Note: the PDK is modified. The flow below ran on ASAP7 with modified .lib files, in which the cells' delays, pin capacitances and power were randomly rescaled. The results are therefore not those of the original ASAP7. The other PDK files (.lef, .gds, wire RC) are unchanged.

**src/rtl/pimt_operand_sync.sv**
```systemverilog
// pimt_operand_sync: collects the alpha, phi and powsub4 operand streams for
// the pimt product stage. Each stream is buffered in its own FIFO. alpha and
// phi are issued as one aligned pair into the first multiplier. powsub4 is
// delayed so that it meets that multiplier's result at the second multiplier.
// Optional feature macro: PIMT_SYNC_CNT_EN enables the issued-tuple counter.
// When the macro is undefined, issue_cnt is tied to 0.
module pimt_operand_sync #(
    parameter int DW      = 64,
    parameter int DEPTH   = 4,
    parameter int MUL_LAT = 8
) (
    input  logic          clk,
    input  logic          rst_n,
    input  logic [DW-1:0] alpha_in,
    input  logic          alpha_in_vld,
    input  logic [DW-1:0] phi_in,
    input  logic          phi_in_vld,
    input  logic [DW-1:0] powsub4_in,
    input  logic          powsub4_in_vld,
    input  logic          issue_en,
    input  logic          ovf_clr,
    output logic [DW-1:0] alpha_r,
    output logic          alpha_r_vld,
    output logic [DW-1:0] phi_r,
    output logic          phi_r_vld,
    output logic [DW-1:0] powsub4,
    output logic          powsub4_vld,
    output logic [2:0]    full,
    output logic [2:0]    ovf,
    output logic          busy,
    output logic [31:0]   issue_cnt
);

    localparam int AW = (DEPTH > 1) ? $clog2(DEPTH) : 1;
    localparam int CW = AW + 1;
    localparam int NF = 3;
    localparam logic [CW-1:0] DEPTH_C = CW'(DEPTH);

    // FIFO index 0 = alpha, 1 = phi, 2 = powsub4 (matches full/ovf bit order)
    logic [DW-1:0] wr_data [NF];
    logic [DW-1:0] rd_data [NF];
    logic [NF-1:0] wr_vld;
    logic [NF-1:0] not_empty;
    logic [NF-1:0] full_int;
    logic [NF-1:0] ovf_int;
    logic          issue;

    assign wr_data[0] = alpha_in;
    assign wr_data[1] = phi_in;
    assign wr_data[2] = powsub4_in;
    assign wr_vld     = {powsub4_in_vld, phi_in_vld, alpha_in_vld};

    // All three FIFOs must hold an operand before a tuple can leave together
    assign issue = issue_en & (&not_empty);

    generate
        for (genvar gi = 0; gi < NF; gi++) begin : g_fifo
            logic [DW-1:0] mem [DEPTH];
            logic [AW-1:0] wr_ptr_reg;
            logic [AW-1:0] rd_ptr_reg;
            logic [CW-1:0] count_reg;
            logic          ovf_bit_reg;
            logic          accept;
            logic          drop;

            assign full_int[gi]  = (count_reg == DEPTH_C);
            assign not_empty[gi] = (count_reg != '0);
            // A full FIFO still accepts a write if a pop frees a slot on the same edge
            assign accept        = wr_vld[gi] & (~full_int[gi] | issue);
            assign drop          = wr_vld[gi] & full_int[gi] & ~issue;
            assign rd_data[gi]   = mem[rd_ptr_reg];
            assign ovf_int[gi]   = ovf_bit_reg;

            // Storage array is left unreset so that it maps onto RAM
            always_ff @(posedge clk) begin
                if (accept) begin
                    mem[wr_ptr_reg] <= wr_data[gi];
                end
            end

            // Pointers, occupancy and the sticky overflow flag (a new drop wins over a clear)
            always_ff @(posedge clk or negedge rst_n) begin
                if (!rst_n) begin
                    wr_ptr_reg  <= '0;
                    rd_ptr_reg  <= '0;
                    count_reg   <= '0;
                    ovf_bit_reg <= 1'b0;
                end else begin
                    if (accept) begin
                        wr_ptr_reg <= wr_ptr_reg + AW'(1);
                    end
                    if (issue) begin
                        rd_ptr_reg <= rd_ptr_reg + AW'(1);
                    end
                    if (accept && !issue) begin
                        count_reg <= count_reg + CW'(1);
                    end else if (!accept && issue) begin
                        count_reg <= count_reg - CW'(1);
                    end
                    if (drop) begin
                        ovf_bit_reg <= 1'b1;
                    end else if (ovf_clr) begin
                        ovf_bit_reg <= 1'b0;
                    end
                end
            end
        end
    endgenerate

    logic [DW-1:0] alpha_r_reg;
    logic [DW-1:0] phi_r_reg;
    logic [DW-1:0] pop_ps_reg;
    logic          issue_vld_reg;

    // Register the popped tuple; alpha/phi hold their value between issues
    always_ff @(posedge clk or negedge rst_n) begin
        if (!rst_n) begin
            alpha_r_reg   <= '0;
            phi_r_reg     <= '0;
            pop_ps_reg    <= '0;
            issue_vld_reg <= 1'b0;
        end else begin
            issue_vld_reg <= issue;
            if (issue) begin
                alpha_r_reg <= rd_data[0];
                phi_r_reg   <= rd_data[1];
                pop_ps_reg  <= rd_data[2];
            end
        end
    end

    logic [DW-1:0]      dly_data_reg [MUL_LAT];
    logic [MUL_LAT-1:0] dly_vld_reg;

    // MUL_LAT-stage shift line behind the issue register. It aligns powsub4 with the first multiplier result.
    always_ff @(posedge clk or negedge rst_n) begin
        if (!rst_n) begin
            for (int i = 0; i < MUL_LAT; i++) begin
                dly_data_reg[i] <= '0;
            end
            dly_vld_reg <= '0;
        end else begin
            dly_data_reg[0] <= pop_ps_reg;
            dly_vld_reg[0]  <= issue_vld_reg;
            for (int i = 1; i < MUL_LAT; i++) begin
                dly_data_reg[i] <= dly_data_reg[i-1];
                dly_vld_reg[i]  <= dly_vld_reg[i-1];
            end
        end
    end

`ifdef PIMT_SYNC_CNT_EN
    logic [31:0] issue_cnt_reg;

    // Free-running count of issued tuples, wrapping at 2^32
    always_ff @(posedge clk or negedge rst_n) begin
        if (!rst_n) begin
            issue_cnt_reg <= '0;
        end else if (issue) begin
            issue_cnt_reg <= issue_cnt_reg + 32'd1;
        end
    end

    assign issue_cnt = issue_cnt_reg;
`else
    assign issue_cnt = '0;
`endif

    assign alpha_r     = alpha_r_reg;
    assign alpha_r_vld = issue_vld_reg;
    assign phi_r       = phi_r_reg;
    assign phi_r_vld   = issue_vld_reg;
    assign powsub4     = dly_data_reg[MUL_LAT-1];
    assign powsub4_vld = dly_vld_reg[MUL_LAT-1];
    assign full        = full_int;
    assign ovf         = ovf_int;
    assign busy        = (|not_empty) | issue_vld_reg | (|dly_vld_reg);

endmodule

```
**config.mk**
```make
export PLATFORM = asap7
export DESIGN_NAME = pimt_operand_sync
export DESIGN_NICKNAME = d
export VERILOG_FILES = /design/src/rtl/pimt_operand_sync.sv
export SDC_FILE = /design/constraint.sdc
export NUM_CORES = 1
export LEC_CHECK = 0
export BC_NLDM_LIB_FILES = /design/modified/asap7sc7p5t_AO_RVT_FF_nldm_211120.lib /design/modified/asap7sc7p5t_INVBUF_RVT_FF_nldm_220122.lib /design/modified/asap7sc7p5t_OA_RVT_FF_nldm_211120.lib /design/modified/asap7sc7p5t_SIMPLE_RVT_FF_nldm_211120.lib /design/modified/asap7sc7p5t_SEQ_RVT_FF_nldm_220123.lib
export BUFFER_PORTS_ARGS = -buffer_cell BUFx2_ASAP7_75t_R
export CAP_MARGIN = 0
export CORE_UTILIZATION = 47
export CORNER = BC
export CTS_CLUSTER_SIZE = 40
export DETAILED_ROUTE_END_ITERATION = 10
export GPL_ROUTABILITY_DRIVEN = 0
export HOLD_SLACK_MARGIN = 3.0
export PLACE_DENSITY = 0.72
export SYNTH_ARGS = -nofsm -noshare
export SYNTH_HDL_FRONTEND = slang
export SYNTH_SLANG_ARGS = --single-unit
```
**constraint.sdc**
```tcl
# times in ps, capacitances in fF
create_clock -name clk -period 480 [get_ports clk]
set_clock_uncertainty 5 [all_clocks]
set_input_delay 24 -clock clk [delete_from_list [all_inputs] [get_ports clk]]
set_output_delay 24 -clock clk [all_outputs]
set_load 2 [all_outputs]
```
**asap7_excerpts/config.mk**
```make
# Excerpt of asap7/config.mk
# A value set with ?= is a default, which the design's own settings replace.
export DONT_USE_CELLS          = *x1p*_ASAP7* *xp*_ASAP7*
export DONT_USE_CELLS          += SDF* ICG*
export IO_PLACER_H             ?= M4
export IO_PLACER_V             ?= M5
export PLACE_DENSITY ?= 0.60
export MIN_ROUTING_LAYER       ?= M2
export MIN_CLK_ROUTING_LAYER   ?= M4
export MAX_ROUTING_LAYER       ?= M7
```
**asap7_excerpts/tech.lef**
```lef
# Excerpt of asap7/lef/asap7_tech_1x_201209.lef
LAYER M2
  TYPE ROUTING ;
  DIRECTION HORIZONTAL ;
  WIDTH 0.018 ;
  PITCH 0.045 0.036 ;
END M2
LAYER M3
  TYPE ROUTING ;
  DIRECTION VERTICAL ;
  PITCH 0.036 ;
  WIDTH 0.018 ;
END M3
LAYER M4
  TYPE ROUTING ;
  DIRECTION HORIZONTAL ;
  PITCH 0.048 ;
  WIDTH 0.024 ;
END M4
LAYER M5
  TYPE ROUTING ;
  DIRECTION VERTICAL ;
  PITCH 0.048 ;
  WIDTH 0.024 ;
END M5
LAYER M6
  TYPE ROUTING ;
  DIRECTION HORIZONTAL ;
  PITCH 0.064 ;
  WIDTH 0.032 ;
END M6
LAYER M7
  TYPE ROUTING ;
  DIRECTION VERTICAL ;
  PITCH 0.064 ;
  WIDTH 0.032 ;
  TYPE ROUTING ;
  DIRECTION VERTICAL ;
END M7
# Excerpt of asap7/lef/asap7sc7p5t_28_R_1x_220121a.lef
SITE asap7sc7p5t
  CLASS CORE ;
  SIZE 0.054 BY 0.270 ;
END asap7sc7p5t
```
**asap7_excerpts/setRC.tcl**
```tcl
# Excerpt of asap7/setRC.tcl
# Resistance in kohm and capacitance in fF, per um of wire. Final timing uses extracted values instead.
set_layer_rc -layer M2 -resistance 4.62311E-02 -capacitance 1.84542E-01
set_layer_rc -layer M3 -resistance 3.63251E-02 -capacitance 1.53955E-01
set_layer_rc -layer M4 -resistance 2.03083E-02 -capacitance 1.89434E-01
set_layer_rc -layer M5 -resistance 1.93005E-02 -capacitance 1.71593E-01
set_layer_rc -layer M6 -resistance 1.18619E-02 -capacitance 1.76146E-01
set_layer_rc -layer M7 -resistance 1.25311E-02 -capacitance 1.47030E-01
set_wire_rc -signal -resistance 3.23151E-02 -capacitance 1.73323E-01
set_wire_rc -clock -resistance 5.13971E-02 -capacitance 1.44549E-01
```
**asap7_excerpts/modified/cells.lib**
```liberty
/* modified .lib (not the original values) */
/* An excerpt, not the whole library; the values are the modified ones that the flow read. It holds,
   for a selection of cell families, the type with the most instances after synthesis of run 1. Some
   cells of the worst setup path after synthesis of run 1 are included. Delay tables are given for
   some arcs of that path, cut to the rows and columns near its slews and loads. Of an arc's
   conditions, only those that set its delay on the path are kept. The other tables are samples, cut
   to their first index points. Units and nominal conditions, the same in each file, are given once.
   Other cells, attributes and tables are omitted. */
/* /design/modified/asap7sc7p5t_AO_RVT_FF_nldm_211120.lib (modified) */
library (asap7sc7p5t_AO_RVT_FF_nldm_211120) {
  delay_model : table_lookup;
  capacitive_load_unit (1,ff);
  leakage_power_unit : "1pW";
  time_unit : "1ps";
  voltage_unit : "1V";
  nom_voltage : 0.77;
  lu_table_template (delay_template_7x7_x1) {
    variable_1 : input_net_transition;
    variable_2 : total_output_net_capacitance;
  }
  cell (AO21x2_ASAP7_75t_R) {
    area : 0.10206;
    pin (Y) {
      direction : output;
      function : "(A1 * A2) + (B)";
      timing () {
        related_pin : "A2";
        timing_sense : positive_unate;
        timing_type : combinational;
        cell_rise (delay_template_7x7_x1) {
          index_1 ("10, 20");
          index_2 ("1.44, 2.88");
          values ( \
            "29.5047, 33.9435", \
            "34.1367, 38.6226" \
          );
        }
      }
    }
    pin (A1) {
      direction : input;
      capacitance : 0.793133;
    }
    pin (A2) {
      direction : input;
      capacitance : 0.813514;
    }
    pin (B) {
      direction : input;
      capacitance : 0.813838;
    }
  }
  cell (AO32x1_ASAP7_75t_R) {
    area : 0.11664;
    leakage_power () {
      value : 42.1456;
    }
    pin (Y) {
      direction : output;
      function : "(A1 * A2 * A3) + (B1 * B2)";
    }
    pin (A1) {
      direction : input;
      capacitance : 0.711594;
    }
    pin (A2) {
      direction : input;
      capacitance : 0.601263;
    }
    pin (A3) {
      direction : input;
      capacitance : 0.662333;
    }
    pin (B1) {
      direction : input;
      capacitance : 0.621964;
    }
    pin (B2) {
      direction : input;
      capacitance : 0.567154;
    }
  }
  cell (AO33x2_ASAP7_75t_R) {
    area : 0.1458;
    pin (Y) {
      direction : output;
      function : "(A1 * A2 * A3) + (B1 * B2 * B3)";
      timing () {
        related_pin : "B3";
        timing_sense : positive_unate;
        timing_type : combinational;
        when : "(A1 * A2 * !A3 * B1 * B2)";
        cell_fall (delay_template_7x7_x1) {
          index_1 ("20, 40, 80, 160");
          index_2 ("1.44, 2.88, 5.76");
          values ( \
            "60.6257, 66.0385, 74.5959", \
            "72.2244, 77.6276, 86.1597", \
            "91.8747, 97.5089, 106.144", \
            "119.651, 125.816, 135.073" \
          );
        }
      }
    }
    pin (A1) {
      direction : input;
      capacitance : 0.698691;
    }
    pin (A2) {
      direction : input;
      capacitance : 0.616282;
    }
    pin (A3) {
      direction : input;
      capacitance : 0.659055;
    }
    pin (B1) {
      direction : input;
      capacitance : 0.741582;
    }
    pin (B2) {
      direction : input;
      capacitance : 0.666998;
    }
    pin (B3) {
      direction : input;
      capacitance : 0.694367;
    }
  }
  cell (AOI211x1_ASAP7_75t_R) {
    area : 0.17496;
    pin (Y) {
      direction : output;
      function : "(!A1 * !B * !C) + (!A2 * !B * !C)";
      timing () {
        related_pin : "A1";
        timing_sense : negative_unate;
        timing_type : combinational;
        cell_rise (delay_template_7x7_x1) {
          index_1 ("5, 10, 20");
          index_2 ("11.52, 23.04");
          values ( \
            "89.7496, 167.002", \
            "91.6972, 168.93", \
            "95.0022, 172.295" \
          );
        }
      }
    }
    pin (A1) {
      direction : input;
      capacitance : 1.17219;
    }
    pin (A2) {
      direction : input;
      capacitance : 1.27616;
    }
    pin (B) {
      direction : input;
      capacitance : 1.24809;
    }
    pin (C) {
      direction : input;
      capacitance : 1.35639;
    }
  }
}
/* /design/modified/asap7sc7p5t_INVBUF_RVT_FF_nldm_220122.lib (modified) */
library (asap7sc7p5t_INVBUF_RVT_FF_nldm_211120) {
  lu_table_template (delay_template_7x7_x1) {
    variable_1 : input_net_transition;
    variable_2 : total_output_net_capacitance;
  }
  power_lut_template (power_template_7x7_x1) {
    variable_1 : input_transition_time;
    variable_2 : total_output_net_capacitance;
  }
  cell (BUFx2_ASAP7_75t_R) {
    area : 0.0729;
    leakage_power () {
      value : 51.3174;
    }
    pin (Y) {
      direction : output;
      function : "A";
    }
    pin (A) {
      direction : input;
      capacitance : 0.600124;
    }
  }
  cell (BUFx6f_ASAP7_75t_R) {
    area : 0.1458;
    pin (Y) {
      direction : output;
      function : "A";
      timing () {
        related_pin : "A";
        timing_sense : positive_unate;
        timing_type : combinational;
        cell_rise (delay_template_7x7_x1) {
          index_1 ("160, 320");
          index_2 ("2.88, 5.76, 11.52");
          values ( \
            "29.9051, 32.0638, 35.4666", \
            "36.2413, 38.7163, 42.5473" \
          );
        }
        cell_fall (delay_template_7x7_x1) {
          index_1 ("10, 20");
          index_2 ("2.88, 5.76, 11.52, 23.04");
          values ( \
            "13.8997, 15.5835, 18.4548, 23.501", \
            "17.0982, 18.8081, 21.6268, 26.6702" \
          );
        }
      }
    }
    pin (A) {
      direction : input;
      capacitance : 1.38649;
    }
  }
  cell (INVx1_ASAP7_75t_R) {
    area : 0.04374;
    leakage_power () {
      value : 17.6127;
    }
    pin (Y) {
      direction : output;
      function : "!A";
      timing () {
        related_pin : "A";
        timing_sense : negative_unate;
        timing_type : combinational;
        cell_rise (delay_template_7x7_x1) {
          index_1 ("5, 10, 20");
          index_2 ("0.72, 1.44");
          values ( \
            "7.10432, 9.80565", \
            "9.12604, 12.1059", \
            "11.9871, 15.9453" \
          );
        }
      }
      internal_power () {
        related_pin : "A";
        rise_power (power_template_7x7_x1) {
          index_1 ("5, 10");
          index_2 ("0.72, 1.44");
          values ( \
            "0.142064, 0.146313", \
            "0.136783, 0.13934" \
          );
        }
      }
    }
    pin (A) {
      direction : input;
      capacitance : 0.847808;
    }
  }
}
/* /design/modified/asap7sc7p5t_OA_RVT_FF_nldm_211120.lib (modified) */
library (asap7sc7p5t_OA_RVT_FF_nldm_211120) {
  lu_table_template (delay_template_7x7_x1) {
    variable_1 : input_net_transition;
    variable_2 : total_output_net_capacitance;
  }
  cell (OA211x2_ASAP7_75t_R) {
    area : 0.11664;
    leakage_power () {
      value : 83.5012;
    }
    pin (Y) {
      direction : output;
      function : "(A1 * B * C) + (A2 * B * C)";
      timing () {
        related_pin : "A1";
        timing_sense : positive_unate;
        timing_type : combinational;
        cell_rise (delay_template_7x7_x1) {
          index_1 ("5, 10");
          index_2 ("1.44, 2.88");
          values ( \
            "24.0052, 27.5819", \
            "25.7656, 29.2237" \
          );
        }
      }
    }
    pin (A1) {
      direction : input;
      capacitance : 0.643988;
    }
    pin (A2) {
      direction : input;
      capacitance : 0.678799;
    }
    pin (B) {
      direction : input;
      capacitance : 0.52005;
    }
    pin (C) {
      direction : input;
      capacitance : 0.532241;
    }
  }
}
/* /design/modified/asap7sc7p5t_SIMPLE_RVT_FF_nldm_211120.lib (modified) */
library (asap7sc7p5t_SIMPLE_RVT_FF_nldm_250407) {
  lu_table_template (delay_template_7x7) {
    variable_1 : input_net_transition;
    variable_2 : total_output_net_capacitance;
  }
  power_lut_template (power_template_7x7) {
    variable_1 : input_transition_time;
    variable_2 : total_output_net_capacitance;
  }
  cell (AND2x2_ASAP7_75t_R) {
    area : 0.08748;
    cell_leakage_power : 55.7476;
    leakage_power () {
      value : 55.7476;
    }
    pin (Y) {
      direction : output;
      function : "(A * B)";
      timing () {
        related_pin : "A";
        timing_sense : positive_unate;
        timing_type : combinational;
        cell_rise (delay_template_7x7) {
          index_1 ("5, 10");
          index_2 ("1.44, 2.88, 5.76");
          values ( \
            "25.5081, 29.8758, 37.4102", \
            "27.2106, 31.5742, 39.0987" \
          );
        }
      }
    }
    pin (A) {
      direction : input;
      capacitance : 0.565527;
    }
    pin (B) {
      direction : input;
      capacitance : 0.577011;
    }
  }
  cell (NAND2x1_ASAP7_75t_R) {
    area : 0.08748;
    cell_leakage_power : 27.7487;
    leakage_power () {
      value : 27.7487;
    }
    pin (Y) {
      direction : output;
      function : "(!A) + (!B)";
      timing () {
        related_pin : "A";
        timing_sense : negative_unate;
        timing_type : combinational;
        cell_rise (delay_template_7x7) {
          index_1 ("5, 10");
          index_2 ("0.72, 1.44");
          values ( \
            "8.22024, 10.3426", \
            "9.95762, 12.0927" \
          );
        }
      }
      internal_power () {
        related_pin : "B";
        rise_power (power_template_7x7) {
          index_1 ("5, 10, 20");
          index_2 ("0.72, 1.44, 2.88");
          values ( \
            "0.233093, 0.254846, 0.274749", \
            "0.212594, 0.231467, 0.253419", \
            "0.205348, 0.216638, 0.231785" \
          );
        }
      }
    }
    pin (A) {
      direction : input;
      capacitance : 1.18688;
    }
    pin (B) {
      direction : input;
      capacitance : 1.1886;
    }
  }
  cell (NOR3x1_ASAP7_75t_R) {
    area : 0.16038;
    cell_leakage_power : 34.9104;
    leakage_power () {
      value : 34.9104;
    }
    pin (Y) {
      direction : output;
      function : "(!A * !B * !C)";
      timing () {
        related_pin : "A";
        timing_sense : negative_unate;
        timing_type : combinational;
        cell_rise (delay_template_7x7) {
          index_1 ("5, 10");
          index_2 ("0.72, 1.44, 2.88");
          values ( \
            "7.85892, 10.2769, 14.9254", \
            "9.45505, 11.9054, 16.567" \
          );
        }
      }
    }
    pin (A) {
      direction : input;
      capacitance : 1.70792;
    }
    pin (B) {
      direction : input;
      capacitance : 1.66182;
    }
    pin (C) {
      direction : input;
      capacitance : 1.61507;
    }
  }
  cell (OR3x1_ASAP7_75t_R) {
    area : 0.08748;
    cell_leakage_power : 51.6928;
    leakage_power () {
      value : 51.6928;
    }
    pin (Y) {
      direction : output;
      function : "(A) + (B) + (C)";
      timing () {
        related_pin : "B";
        timing_sense : positive_unate;
        timing_type : combinational;
        cell_fall (delay_template_7x7) {
          index_1 ("20, 40, 80");
          index_2 ("0.72, 1.44");
          values ( \
            "21.5758, 24.0293", \
            "24.948, 27.4822", \
            "30.1891, 32.8474" \
          );
        }
      }
    }
    pin (A) {
      direction : input;
      capacitance : 0.607936;
    }
    pin (B) {
      direction : input;
      capacitance : 0.570264;
    }
    pin (C) {
      direction : input;
      capacitance : 0.601029;
    }
  }
  cell (TIEHIx1_ASAP7_75t_R) {
    area : 0.04374;
    cell_leakage_power : 0.363235;
    leakage_power () {
      value : 0.363235;
    }
    pin (H) {
      direction : output;
      function : "1";
    }
  }
  cell (XNOR2x2_ASAP7_75t_R) {
    area : 0.16038;
    cell_leakage_power : 98.7936;
    leakage_power () {
      value : 98.7936;
    }
    pin (Y) {
      direction : output;
      function : "(A * B) + (!A * !B)";
      timing () {
        related_pin : "A";
        timing_sense : non_unate;
        timing_type : combinational;
        cell_rise (delay_template_7x7) {
          index_1 ("5, 10");
          index_2 ("1.44, 2.88, 5.76");
          values ( \
            "29.2368, 32.4338, 38.1736", \
            "30.8659, 34.0705, 39.8046" \
          );
        }
      }
    }
    pin (A) {
      direction : input;
      capacitance : 1.21211;
    }
    pin (B) {
      direction : input;
      capacitance : 1.13606;
    }
  }
}
/* /design/modified/asap7sc7p5t_SEQ_RVT_FF_nldm_220123.lib (modified) */
library (asap7sc7p5t_SEQ_RVT_FF_nldm_220123) {
  lu_table_template (delay_template_7x7) {
    variable_1 : input_net_transition;
    variable_2 : total_output_net_capacitance;
  }
  power_lut_template (passive_power_template_7x1) {
    variable_1 : input_transition_time;
  }
  cell (DFFASRHQNx1_ASAP7_75t_R) {
    area : 0.37908;
    pin (QN) {
      direction : output;
      function : "IQN";
      timing () {
        related_pin : "CLK";
        timing_sense : non_unate;
        timing_type : rising_edge;
        cell_fall (delay_template_7x7) {
          index_1 ("5, 10");
          index_2 ("2.88, 5.76");
          values ( \
            "80.8889, 97.5545", \
            "83.5495, 100.21" \
          );
        }
      }
    }
    pin (CLK) {
      direction : input;
      capacitance : 0.452837;
    }
    pin (D) {
      direction : input;
      capacitance : 0.561086;
    }
    pin (RESETN) {
      direction : input;
      capacitance : 0.722618;
    }
    pin (SETN) {
      direction : input;
      capacitance : 1.04801;
    }
    ff (IQN,IQNN) {
      clear : "!SETN";
      clocked_on : "CLK";
      next_state : "!D";
      preset : "!RESETN";
    }
  }
  cell (DFFHQNx1_ASAP7_75t_R) {
    area : 0.2916;
    leakage_power () {
      value : 63.2932;
    }
    pin (QN) {
      direction : output;
      function : "IQN";
    }
    pin (CLK) {
      direction : input;
      capacitance : 0.469809;
      internal_power () {
        when : "(!D * !QN)";
        fall_power (passive_power_template_7x1) {
          index_1 ("5, 10, 20");
          values ( \
            "0.408765, 0.405466, 0.402529" \
          );
        }
      }
    }
    pin (D) {
      direction : input;
      capacitance : 0.559215;
    }
    ff (IQN,IQNN) {
      clocked_on : "CLK";
      next_state : "!D";
    }
  }
}
```
(results with the modified .lib)
=== Cells and area after synthesis of run 1, for the excerpt's cell types ===
{| class="wikitable"
|+ Instances and area
! library cell !! number !! area (µm²)
|-
| INVx1 || 1441 || 63.029
|-
| DFFHQNx1 || 768 || 223.949
|-
| DFFASRHQNx1 || 737 || 279.382
|-
| NAND2x1 || 523 || 45.752
|-
| BUFx2 || 512 || 37.325
|-
| OA211x2 || 389 || 45.373
|-
| AO32x1 || 381 || 44.440
|-
| OR3x1 || 266 || 23.270
|-
| AND2x2 || 203 || 17.758
|-
| AO21x2 || 119 || 12.145
|-
| BUFx6f || 15 || 2.187
|-
| XNOR2x2 || 14 || 2.245
|-
| AOI211x1 || 5 || 0.875
|-
| NOR3x1 || 3 || 0.481
|-
| AO33x2 || 1 || 0.146
|-
| TIEHIx1 || 1 || 0.044
|-
| types not in the excerpt (23) || 727 || 76.662
|-
| total || 6105 || 875.062
|}

=== Slew, load and delay along the worst setup path after synthesis of run 1 ===
OpenSTA, ideal clock, no wires.

* Path kind: register to register
* Launch clock arrival: 0.0 ps

{| class="wikitable"
|+ Arcs
! library cell !! timing arc !! edges !! slew at the input (ps) !! load (fF) !! arc delay (ps) !! output arrival (ps)
|-
| DFFASRHQNx1 || CLK to QN || rise to fall || 0.0 || 4.43 || 87.2 || 87.2
|-
| AO33x2 || B3 to Y || fall to fall || 59.2 || 1.17 || 80.6 || 167.8
|-
| OR3x1 || B to Y || fall to fall || 20.2 || 1.38 || 23.9 || 191.7
|-
| BUFx6f || A to Y || fall to fall || 11.5 || 8.01 || 17.2 || 208.9
|-
| AOI211x1 || A1 to Y || fall to rise || 10.7 || 11.57 || 92.2 || 301.1
|-
| BUFx6f || A to Y || rise to rise || 185.4 || 8.71 || 34.9 || 336.0
|-
| AO21x2 || A2 to Y || rise to rise || 16.9 || 0.56 || 29.9 || 365.9
|}

* Arrival: 365.9 ps
* Required time: 448.8 ps
* Setup slack: 82.8 ps

(results with the modified .lib)
==> results of run 1 <==
-- per-layer routing --
| metal | part of all wire [%] | wire length, um | up-vias | track usage, % |
|---|---|---|---|---|
| M1 | - | - | 23100 | - |
| M2 | 32 | 6180 | 34000 | 24.5 |
| M3 | 53 | 10200 | 4603 | 24.7 |
| M4 | 12 | 2260 | 518 | 2.01 |
| M5 | 3.2 | 616 | 2 | 2.54 |
| M6 | 0 | 0 | 2 | 0 |
| M7 | 0.052 | 10 | - | 0.0486 |
-- where the power goes --
part | switching (mW) | internal, mW
Sequential | 1.21 | 4.93
Combinational | 4.85 | 3.30
Clock | 1.61 | 1.63
Total | 7.68 | 9.86
-- cells in the mapped netlist, drive strengths merged --
| cell | instances | area [sq um] |
|---|---|---|
| AND2 | 205 | 18.1 |
| AND3 | 198 | 17.4 |
| AND4 | 4 | 0.408 |
| AO21 | 201 | 19.3 |
| AO211 | 3 | 0.700 |
| AO22 | 3 | 0.394 |
| AO31 | 1 | 0.233 |
| AO32 | 381 | 44.4 |
| AO33 | 1 | 0.146 |
| AOI21 | 3 | 0.350 |
| AOI211 | 5 | 0.875 |
| AOI22 | 3 | 0.437 |
| BUF | 541 | 40.7 |
| DFFASRHQN | 737 | 279 |
| DFFHQN | 768 | 224 |
| INV | 1442 | 63.2 |
| NAND2 | 524 | 45.9 |
| NAND3 | 1 | 0.160 |
| NOR2 | 2 | 0.175 |
| NOR3 | 3 | 0.481 |
| OA21 | 260 | 26.5 |
| OA211 | 389 | 45.4 |
| OA22 | 2 | 0.292 |
| OAI21 | 3 | 0.350 |
| OAI22 | 127 | 18.5 |
| OR2 | 5 | 0.437 |
| OR3 | 266 | 23.3 |
| OR4 | 5 | 0.510 |
| OR5 | 6 | 0.700 |
| TIEHI | 1 | 0.0437 |
| TIELO | 1 | 0.0437 |
| XNOR2 | 14 | 2.25 |
-- layout make-up --
cell class / instances / area, sq um
fillers: 8507 / 791
flip-flops and latches: 1505 / 503
multi-input cells: 2615 / 268
repair buffers: 1849 / 140
inverters: 1442 / 63.2
clock buffers: 100 / 35.6
tie cells: 769 / 33.6
well taps: 398 / 11.6
clock inverters: 31 / 3.50
-- metrics by stage --
| step | utilization (%) | hold WS [ps] | total power, mW | setup slack [ps] |
|---|---|---|---|---|
| CTS | 57.2 | 3.04 | 17.4 | 30.4 |
| detailed placement | 49.9 | 9.87 | 13.7 | 31.9 |
| floorplan | - | -10.2 | 12.5 | 82.8 |
| global placement | 49.9 | 9.70 | 13.5 | 36.0 |
| finish | 57.2 | 19.6 | 17.5 | 4.46 |
| global route | 57.2 | 14.0 | 18.2 | 14.3 |
-- critical path: stages (launching register included) --
cell and delay (ps):
DFFASRHQNx1 94, AO33x2 94, OR3x4 59, BUFx3 31
AOI211x1 43, BUFx24 39, AO21x2 50
-- worst max path at each step --
stage,start,to,slack [ps]
6_report,g_fifo[0].count_reg[0],g_fifo[2].mem[3][45],4
5_1_grt,g_fifo[0].count_reg[0],g_fifo[2].mem[1][41],14
3_3_place_gp,g_fifo[0].count_reg[0],g_fifo[2].mem[0][47],36
3_5_place_dp,g_fifo[0].count_reg[0],g_fifo[2].mem[0][44],32
4_1_cts,g_fifo[0].count_reg[0],g_fifo[2].mem[1][41],30
2_1_floorplan,g_fifo[2].count_reg[2],g_fifo[2].mem[3][54],83
-- cells by family (layout without fill, tap and decap cells) --
kind of cell	after synthesis	after routing	share of synthesized area, %
buffers and inverters	1983	3422	11.9
AND/OR/NAND/NOR	1219	1219	12.3
flip-flops	1505	1505	57.5
AO/OA/AOI/OAI	1382	1382	18.1
XOR/XNOR	14	14	0.257
other	2	769	0.0100
==> metrics.txt, run 1 <==
clock tree from TritonCTS=built; vias=just over 60,000; Core ar.=1850 sq um; Critical Path RT=534 ps; Final #Nets=8,452; Ys Warns=1; Final ANT Viol Nets=0; CTS Hold Bufs=1,325; fin cells=between 8,000 and 9,000; max reg flops=768; Worst Reg2Reg Path Length in Cells=6; DIE WIDTH=45.1 um; CTS sink count=1,505; Yosys cell types=39; TritonCTS buffer count=71; # IOs=between 400 and 500; Crit. End Element=flop; RSZ-0062 raised after global routing=no; Hold WC Path Type=primary input to flop; Final Cell Area=1060 sq um; GRT Overall Usage=11.1%; first-pass GRT wire length=29.7 mm; hold_sp=alpha_in[58]; DRC violation count after routing=0; Final Cycle Share=99.1%; pwr/cell area=16,600 nW/um^2; Mapped Cells=6,105; H-Tree Depth=3; clock-pin slew on the worst setup and hold paths=19 ps; final critical-path required period=476 ps; HPWL after DPL=11.0 mm; area of the mapped netlist=875 sq um; critical path data arrival time=around 530 ps; hold path endpoint=g_fifo[0].mem[3][58]; placed cell count=7,253; Final setup viols=0; commonest non-fill, non-tap cell in the layout=BUFx2; commonest non-fill, non-tap cells in the layout=BUFx2, INVx1, DFFHQNx1, DFFASRHQNx1, TIEHIx1; flops & latches, synth=~1,500; Die Y-Extent=45.1 um; WL final=19.3 mm; Port Buf Inserts=400; Max IR drop VDD=10.7 mV; diode count=0; CTS max path bufs=3; Die Area=2040 sq um; Seq/Total Area, Yosys=57.5%; post-CTS resize count=0; fmax=~2100 MHz; Area Growth Syn to Fin=21.0%; Rel. slew slack=2.34%; Crit Path Max Fanout=48; Post-CTS Setup Bufs=0; initial core utilization=47.3%; share of post-route cells with drive strength above 1=36.0%; initial drt markers=1,952; routed len/inst=about 2.2 um; worst-skew pair later-pin latency=84 ps; placed standard-cell area=923 sq um; Crit Path Class=flop to flop; status=completed; Final Hold Vio Count=0; Mean Syn Cell Area=0.143 sq um; Worst R2R Setup Slack=4 ps; fin. max-slew vios=0; num rows=159; hold path depth=7; Setup crit start kind=flop; maxcap violations=0; largest net degree at the start of global routing=approximately 140; vias in the first global route=57,500; Worst Tran Pin Value=~310 ps; final setup TNS=0 ps; Static Leak=288 nW; R2R Path End=g_fifo[2].mem[3][45]; drt first pass iters=5; total gr overflow=0; R2R Path Start=g_fifo[0].count_reg[0]; Root Buffer=BUFx16f; vias per cell=approximately 7
(Power assumes the default switching activity.)
==> run 2, diff against run 1 <==
--- a/config.mk
+++ b/config.mk
@@ -15,6 +15,7 @@
 export GPL_ROUTABILITY_DRIVEN = 0
 export HOLD_SLACK_MARGIN = 3.0
 export PLACE_DENSITY = 0.72
+export RECOVER_POWER = 25
 export SYNTH_ARGS = -nofsm -noshare
 export SYNTH_HDL_FRONTEND = slang
 export SYNTH_SLANG_ARGS = --single-unit
==> constraint.sdc (replaced) <==
# times in ps, capacitances in fF
create_clock -name clk -period 557 [get_ports clk]
set_clock_uncertainty 5 [all_clocks]
set_input_delay 27.85 -clock clk [delete_from_list [all_inputs] [get_ports clk]]
set_output_delay 27.85 -clock clk [all_outputs]
set_load 2 [all_outputs]
(results with the modified .lib)
==> metrics.txt, run 2 (synthesized netlist as in run 1, its figures left out) <==
Final Cell Area=1060 sq um (-0.27%); Crit Path Max Fanout=42 (-13%); Rel. slew slack=13.0% (+11 points); routed len/inst=2.20 um (-0.57%); pre-CTS worst setup slack=81.3 ps (+49.4 ps); Final ANT Viol Nets=0 (unchanged); Top Layer Used=M6; final critical-path required period=488 ps (+12.6 ps); RSZ-0062 raised after global routing=no; Final setup viols=0 (unchanged); Die Y-Extent=45.1 um (unchanged); # IOs=433 (unchanged); GRT Overall Usage=11.0% (-0.11 points); Core ar.=1850 sq um (unchanged); fmax=2050 MHz (-2.6%); Crit. End Element=flop; H-Tree Depth=3 (unchanged); Final Cycle Share=87.6% (-11 points); share of post-route cells with drive strength above 1=35.6% (-0.38 points); maxcap violations=0 (unchanged); fin. max-slew vios=0 (unchanged); commonest non-fill, non-tap cells in the layout=BUFx2, INVx1, DFFHQNx1, DFFASRHQNx1, TIEHIx1; Hold WC Path Type=primary input to asynchronous set/reset pin; total gr overflow=0 (unchanged); Port Buf Inserts=400 (unchanged); initial core utilization=47.3% (unchanged); CTS max path bufs=3 (unchanged); placed cell count=7,232 (-0.29%); Worst Tran Pin Value=278 ps (-34.1 ps); diode count=0 (unchanged); fillcell total=8,715 (+2.4%); clock-pin slew on the worst setup and hold paths=16 ps (-2 ps); Final Util=57.1% (-0.16 points); DRC violation count after routing=0 (unchanged); Final #Nets=8,403 (-0.58%); status=completed; DIE WIDTH=45.1 um (unchanged); CTS sink count=1,505 (unchanged); vias in the first global route=56,800 (-1.3%); Static Leak=286 nW (-0.77%); Area Growth Syn to Fin=20.7%; Post-CTS Setup Bufs=0 (unchanged); Crit Path Class=flop to flop; worst-skew pair later-pin latency=84 ps (about the same); WL final=19.1 mm (-1.1%); TritonCTS buffer count=72 (+1.4%); pwr/cell area=14,300 nW/um^2 (-13%); Critical Path RT=618 ps (+84 ps); drt first pass iters=5 (unchanged); M4 Routed Length=2.24 mm (-0.93%); initial drt markers=1,650 (-15%); num rows=159 (unchanged); CTS Hold Bufs=1,296 (-2.2%); max reg flops=768 (unchanged); WL M3=10.0 mm (-2.2%); placed standard-cell area=920 sq um (-0.32%); Worst R2R Setup Slack=69 ps (+64 ps); Setup crit start kind=flop; Final Hold Vio Count=0 (unchanged); commonest non-fill, non-tap cell in the layout=BUFx2; Root Buffer=BUFx16f; vias per cell=7.10 (-0.54%); HPWL after DPL=10.7 mm (-3.0%); vias=61,500 (-1.1%); post-CTS resize count=0 (unchanged); critical path data arrival time=550 ps (+20 ps); fin cells=8,662 (-0.54%); M2 WL=6.34 mm (+2.6%); final setup TNS=0 ps (unchanged); largest net degree at the start of global routing=128 (-9.9%); clock tree from TritonCTS=built; Max IR drop VDD=6.81 mV (-36%); Final WS setup=68.9 ps (+64.4 ps); first-pass GRT wire length=29.3 mm (-1.1%); Die Area=2040 sq um (unchanged)
[run 2: critical path, cell delays in order (launching register included)]
cell         delay (ps)
DFFASRHQNx1          98
AO33x2               85
OR3x4                59
BUFx6f               33
AO21x2               53
BUFx6f               33
OAI22x1              36
BUFx2                21
[run 2: worst paths after layout]
check	cells past startpoint	end	start
setup / recovery	7	g_fifo[2].mem[1][39]	g_fifo[2].count_reg[2]
hold / removal	6	dly_data_reg[406]	rst_n
setup reg to reg	7	g_fifo[2].mem[1][39]	g_fifo[2].count_reg[2]
hold reg to reg	1	dly_data_reg[347]	dly_data_reg[411]
max in group asynchronous	7	dly_data_reg[427]	rst_n
min in group clk	6	g_fifo[2].mem[3][60]	powsub4_in[60]
[run 2: per-stage QoR]
step,power [mW],hold slack (ps)
2_1_floorplan,10.7,-6.39
3_3_place_gp,11.7,21.6
3_5_place_dp,11.8,20.1
4_1_cts,15.1,3.12
5_1_grt,15.7,12.5
6_report,15.1,17.8
[run 2: final cells by class]
cell class,instances,area [sq um],share of cell area (%)
Sequential cell,1505,503,47.7
Multi-Input combinational cell,2615,268,25.4
Timing Repair Buffer,1799,135,12.7
Inverter,1442,63.2,5.99
Clock buffer,105,37.0,3.50
Tie cell,769,33.6,3.19
Tap cell,398,11.6,1.10
Clock inverter,29,4.48,0.424
[run 2: report_power, final]
group          switching (mW)  internal, mW
Clock                    1.40          1.45
Sequential               1.04          4.25
Combinational            4.15          2.84
[run 2: layer usage]
layer | GRT usage [%] | vias to the layer above
M1 | - | 23000
M2 | 24.7 | 33800
M3 | 24.4 | 4302
M4 | 2.07 | 453
M5 | 2.07 | 2
M6 | 0 | 0
M7 | 0 | -
==> run 3, diff against run 2 <==
--- a/config.mk
+++ b/config.mk
@@ -6,15 +6,15 @@
 export NUM_CORES = 1
 export LEC_CHECK = 0
 export BC_NLDM_LIB_FILES = /design/modified/asap7sc7p5t_AO_RVT_FF_nldm_211120.lib /design/modified/asap7sc7p5t_INVBUF_RVT_FF_nldm_220122.lib /design/modified/asap7sc7p5t_OA_RVT_FF_nldm_211120.lib /design/modified/asap7sc7p5t_SIMPLE_RVT_FF_nldm_211120.lib /design/modified/asap7sc7p5t_SEQ_RVT_FF_nldm_220123.lib
-export BUFFER_PORTS_ARGS = -buffer_cell BUFx2_ASAP7_75t_R
 export CAP_MARGIN = 0
 export CORE_UTILIZATION = 47
 export CORNER = BC
 export CTS_CLUSTER_SIZE = 40
 export DETAILED_ROUTE_END_ITERATION = 10
+export DONT_BUFFER_PORTS = 1
 export GPL_ROUTABILITY_DRIVEN = 0
 export HOLD_SLACK_MARGIN = 3.0
-export PLACE_DENSITY = 0.72
+export PLACE_DENSITY = 0.7
 export RECOVER_POWER = 25
 export SYNTH_ARGS = -nofsm -noshare
 export SYNTH_HDL_FRONTEND = slang
(results with the modified .lib)
==> metrics.txt, run 3 (synthesized netlist as in run 1, its figures left out) <==
status=finished, violations left; failing checks=max-capacitance violations, max-slew violations; final setup TNS=0 ps (unchanged); initial core utilization=47.3% (unchanged); num rows=159 (unchanged); Final Hold Vio Count=0 (unchanged); Clock power frac=18.3% (-0.6 points); first-pass GRT wire length=28.7 mm (-2.1%); commonest non-fill, non-tap cell in the layout=BUFx2; Setup crit start kind=flop; WL final=18.9 mm (-1.2%); hold path depth=8; M2 WL=6.36 mm (+0.32%); Final ANT Viol Nets=0 (unchanged); Critical-path top delay cell=AO33x2; vias in the first global route=55,300 (-2.5%); fillcell total=8,675 (-0.46%); CTS Hold Bufs=1,392 (+7.4%); Worst Reg2Reg Path Length in Cells=7 (unchanged); clock-pin slew on the worst setup and hold paths=22 ps (+5 ps); switching share of total power=43.5% (-0.060 points); drt first pass iters=6 (+1); fin. max-slew vios=457 (+457); largest net degree at the start of global routing=207 (+62%); Worst R2R Setup Slack=16 ps (-53 ps); combinational share of power=46.5% (+0.3 points); CP cell instances=AO33x2 -> OR3x4 -> BUFx3 -> AO21x2 -> BUFx6f -> OAI22x1 -> BUFx2; fmax=1850 MHz (-9.8%); crit-path max cell delay=107 ps (+9 ps); commonest non-fill, non-tap cells in the layout=BUFx2, INVx1, DFFHQNx1, DFFASRHQNx1, TIEHIx1; GRT Overall Usage=10.7% (-0.24 points); critical path data arrival time=605 ps (+55 ps); Crit. End Element=flop; R2R Path Start=g_fifo[2].count_reg[2]; max reg flops=768 (unchanged); pwr/cell area=14,500 nW/um^2 (+1.3%); WL M3=9.78 mm (-2.2%); DIE WIDTH=45.1 um (unchanged); share of post-route cells with drive strength above 1=33.9% (-1.7 points); HPWL after DPL=10.3 mm (-3.4%); Crit Path Max Fanout=35 (-17%); vias per cell=7.16 (+0.78%); RSZ-0062 raised after global routing=no; Final #Nets=8,186 (-2.6%); Die Area=2040 sq um (unchanged); part of the power in registers=35.1% (about the same); Die Y-Extent=45.1 um (unchanged); hold_sp=alpha_in[54]; initial drt markers=1,889 (+14%); DRC violation count after routing=0 (unchanged); TritonCTS buffer count=72 (unchanged); Rel. slew slack=-91.0% (-100 points); Root Buffer=BUFx16f; Int Power=8.53 mW (-0.19%); maxcap violations=3 (+3); Tot Pwr=15.1 mW (-0.30%); Crit Path Class=flop to flop; worst-skew pair later-pin latency=84 ps (about the same); final critical-path required period=541 ps (+53.1 ps); P_sw=6.56 mW (-0.44%); R2R Path End=g_fifo[0].mem[1][33]; hold path endpoint=g_fifo[0].mem[1][54]; Final setup viols=0 (unchanged); Area Growth Syn to Fin=18.7%; Worst Tran Pin Value=611 ps (+333 ps); Core ar.=1850 sq um (unchanged); CTS sink count=1,505 (unchanged); # IOs=433 (unchanged); CTS max path bufs=3 (unchanged); total gr overflow=0 (unchanged); H-Tree Depth=3 (unchanged); Max IR drop VDD=7.34 mV (+7.8%); vias=60,400 (-1.7%); routed len/inst=2.23 um (+1.4%); Final Util=56.2% (-0.93 points); Hold WC Path Type=primary input to flop; diode count=0 (unchanged); Port Buf Inserts=0 (-100%); Critical Path RT=620 ps (+2 ps); Static Leak=281 nW (-1.6%); Post-CTS Setup Bufs=0 (unchanged); Final Cycle Share=97.2% (+9.5 points); M4 Routed Length=2.20 mm (-2.1%); clock tree from TritonCTS=built
==> run 3: cell count changes in the layout (fill, tap and decap cells not counted), sizes merged <==
cell     before   now
CKINVDC       9     4
BUF        1904  1691
INV        1462  1463
==> run 3: per-stage QoR <==
| step | cell area (sq um) | instances | worst slack [ps] | hold WS (ps) |
|---|---|---|---|---|
| final | 1040 | 8445 | 15.8 | 8.40 |
| after global placement | 892 | 6815 | 53.7 | 4.71 |
| after global routing | 1040 | 8445 | 2.61 | 2.39 |
| after floorplan | 909 | 6872 | 160 | -6.39 |
| after detailed placement | 892 | 6815 | 44.5 | 3.64 |
| after CTS | 1030 | 8341 | 36.7 | -29.9 |
==> run 3: critical path: cells and delay by family (launching register included) <==
kind | cells | cell delay [ps]
compound gates | 3 | 206
buf+inv | 3 | 100
flops | 1 | 98
simple gates | 1 | 63
==> run 3: power groups by stage <==
stage	clock (mW)	sequential (mW)	combinational, mW
global route	2.90	5.40	7.36
floorplan	0	5.26	5.49
CTS	2.79	5.30	6.88
detailed placement	0	5.36	6.12
finish	2.77	5.30	7.02
global placement	0	5.34	6.04
==> run 3: cell type report <==
type                    count  area, sq um  area share [%]
clock inverters            25         3.09           0.298
tie cells                 769         33.6            3.24
flip-flops and latches   1505          503            48.4
multi-input cells        2615          268            25.8
clock buffers             109         35.8            3.45
repair buffers           1582          120            11.6
well taps                 398         11.6            1.12
inverters                1442         63.2            6.08
==> run 3: worst max-delay path by stage <==
stage / start / to / slack, ps
after floorplan: g_fifo[2].count_reg[2] / g_fifo[2].mem[3][54] / 160
final: g_fifo[2].count_reg[2] / g_fifo[0].mem[1][33] / 16
after CTS: g_fifo[2].count_reg[2] / g_fifo[2].mem[3][53] / 37
after global routing: g_fifo[2].count_reg[2] / g_fifo[0].mem[1][33] / 3
after detailed placement: g_fifo[2].count_reg[2] / g_fifo[2].mem[2][0] / 45
after global placement: g_fifo[2].count_reg[2] / g_fifo[2].mem[2][0] / 54
==> run 3: metal layers <==
| metal | GRT usage [%] | part of all wire [%] |
|---|---|---|
| M2 | 24.5 | 34 |
| M3 | 23.3 | 52 |
| M4 | 2.27 | 12 |
| M5 | 2.24 | 2.8 |
| M6 | 0 | 0 |
| M7 | 0 | 0.0053 |
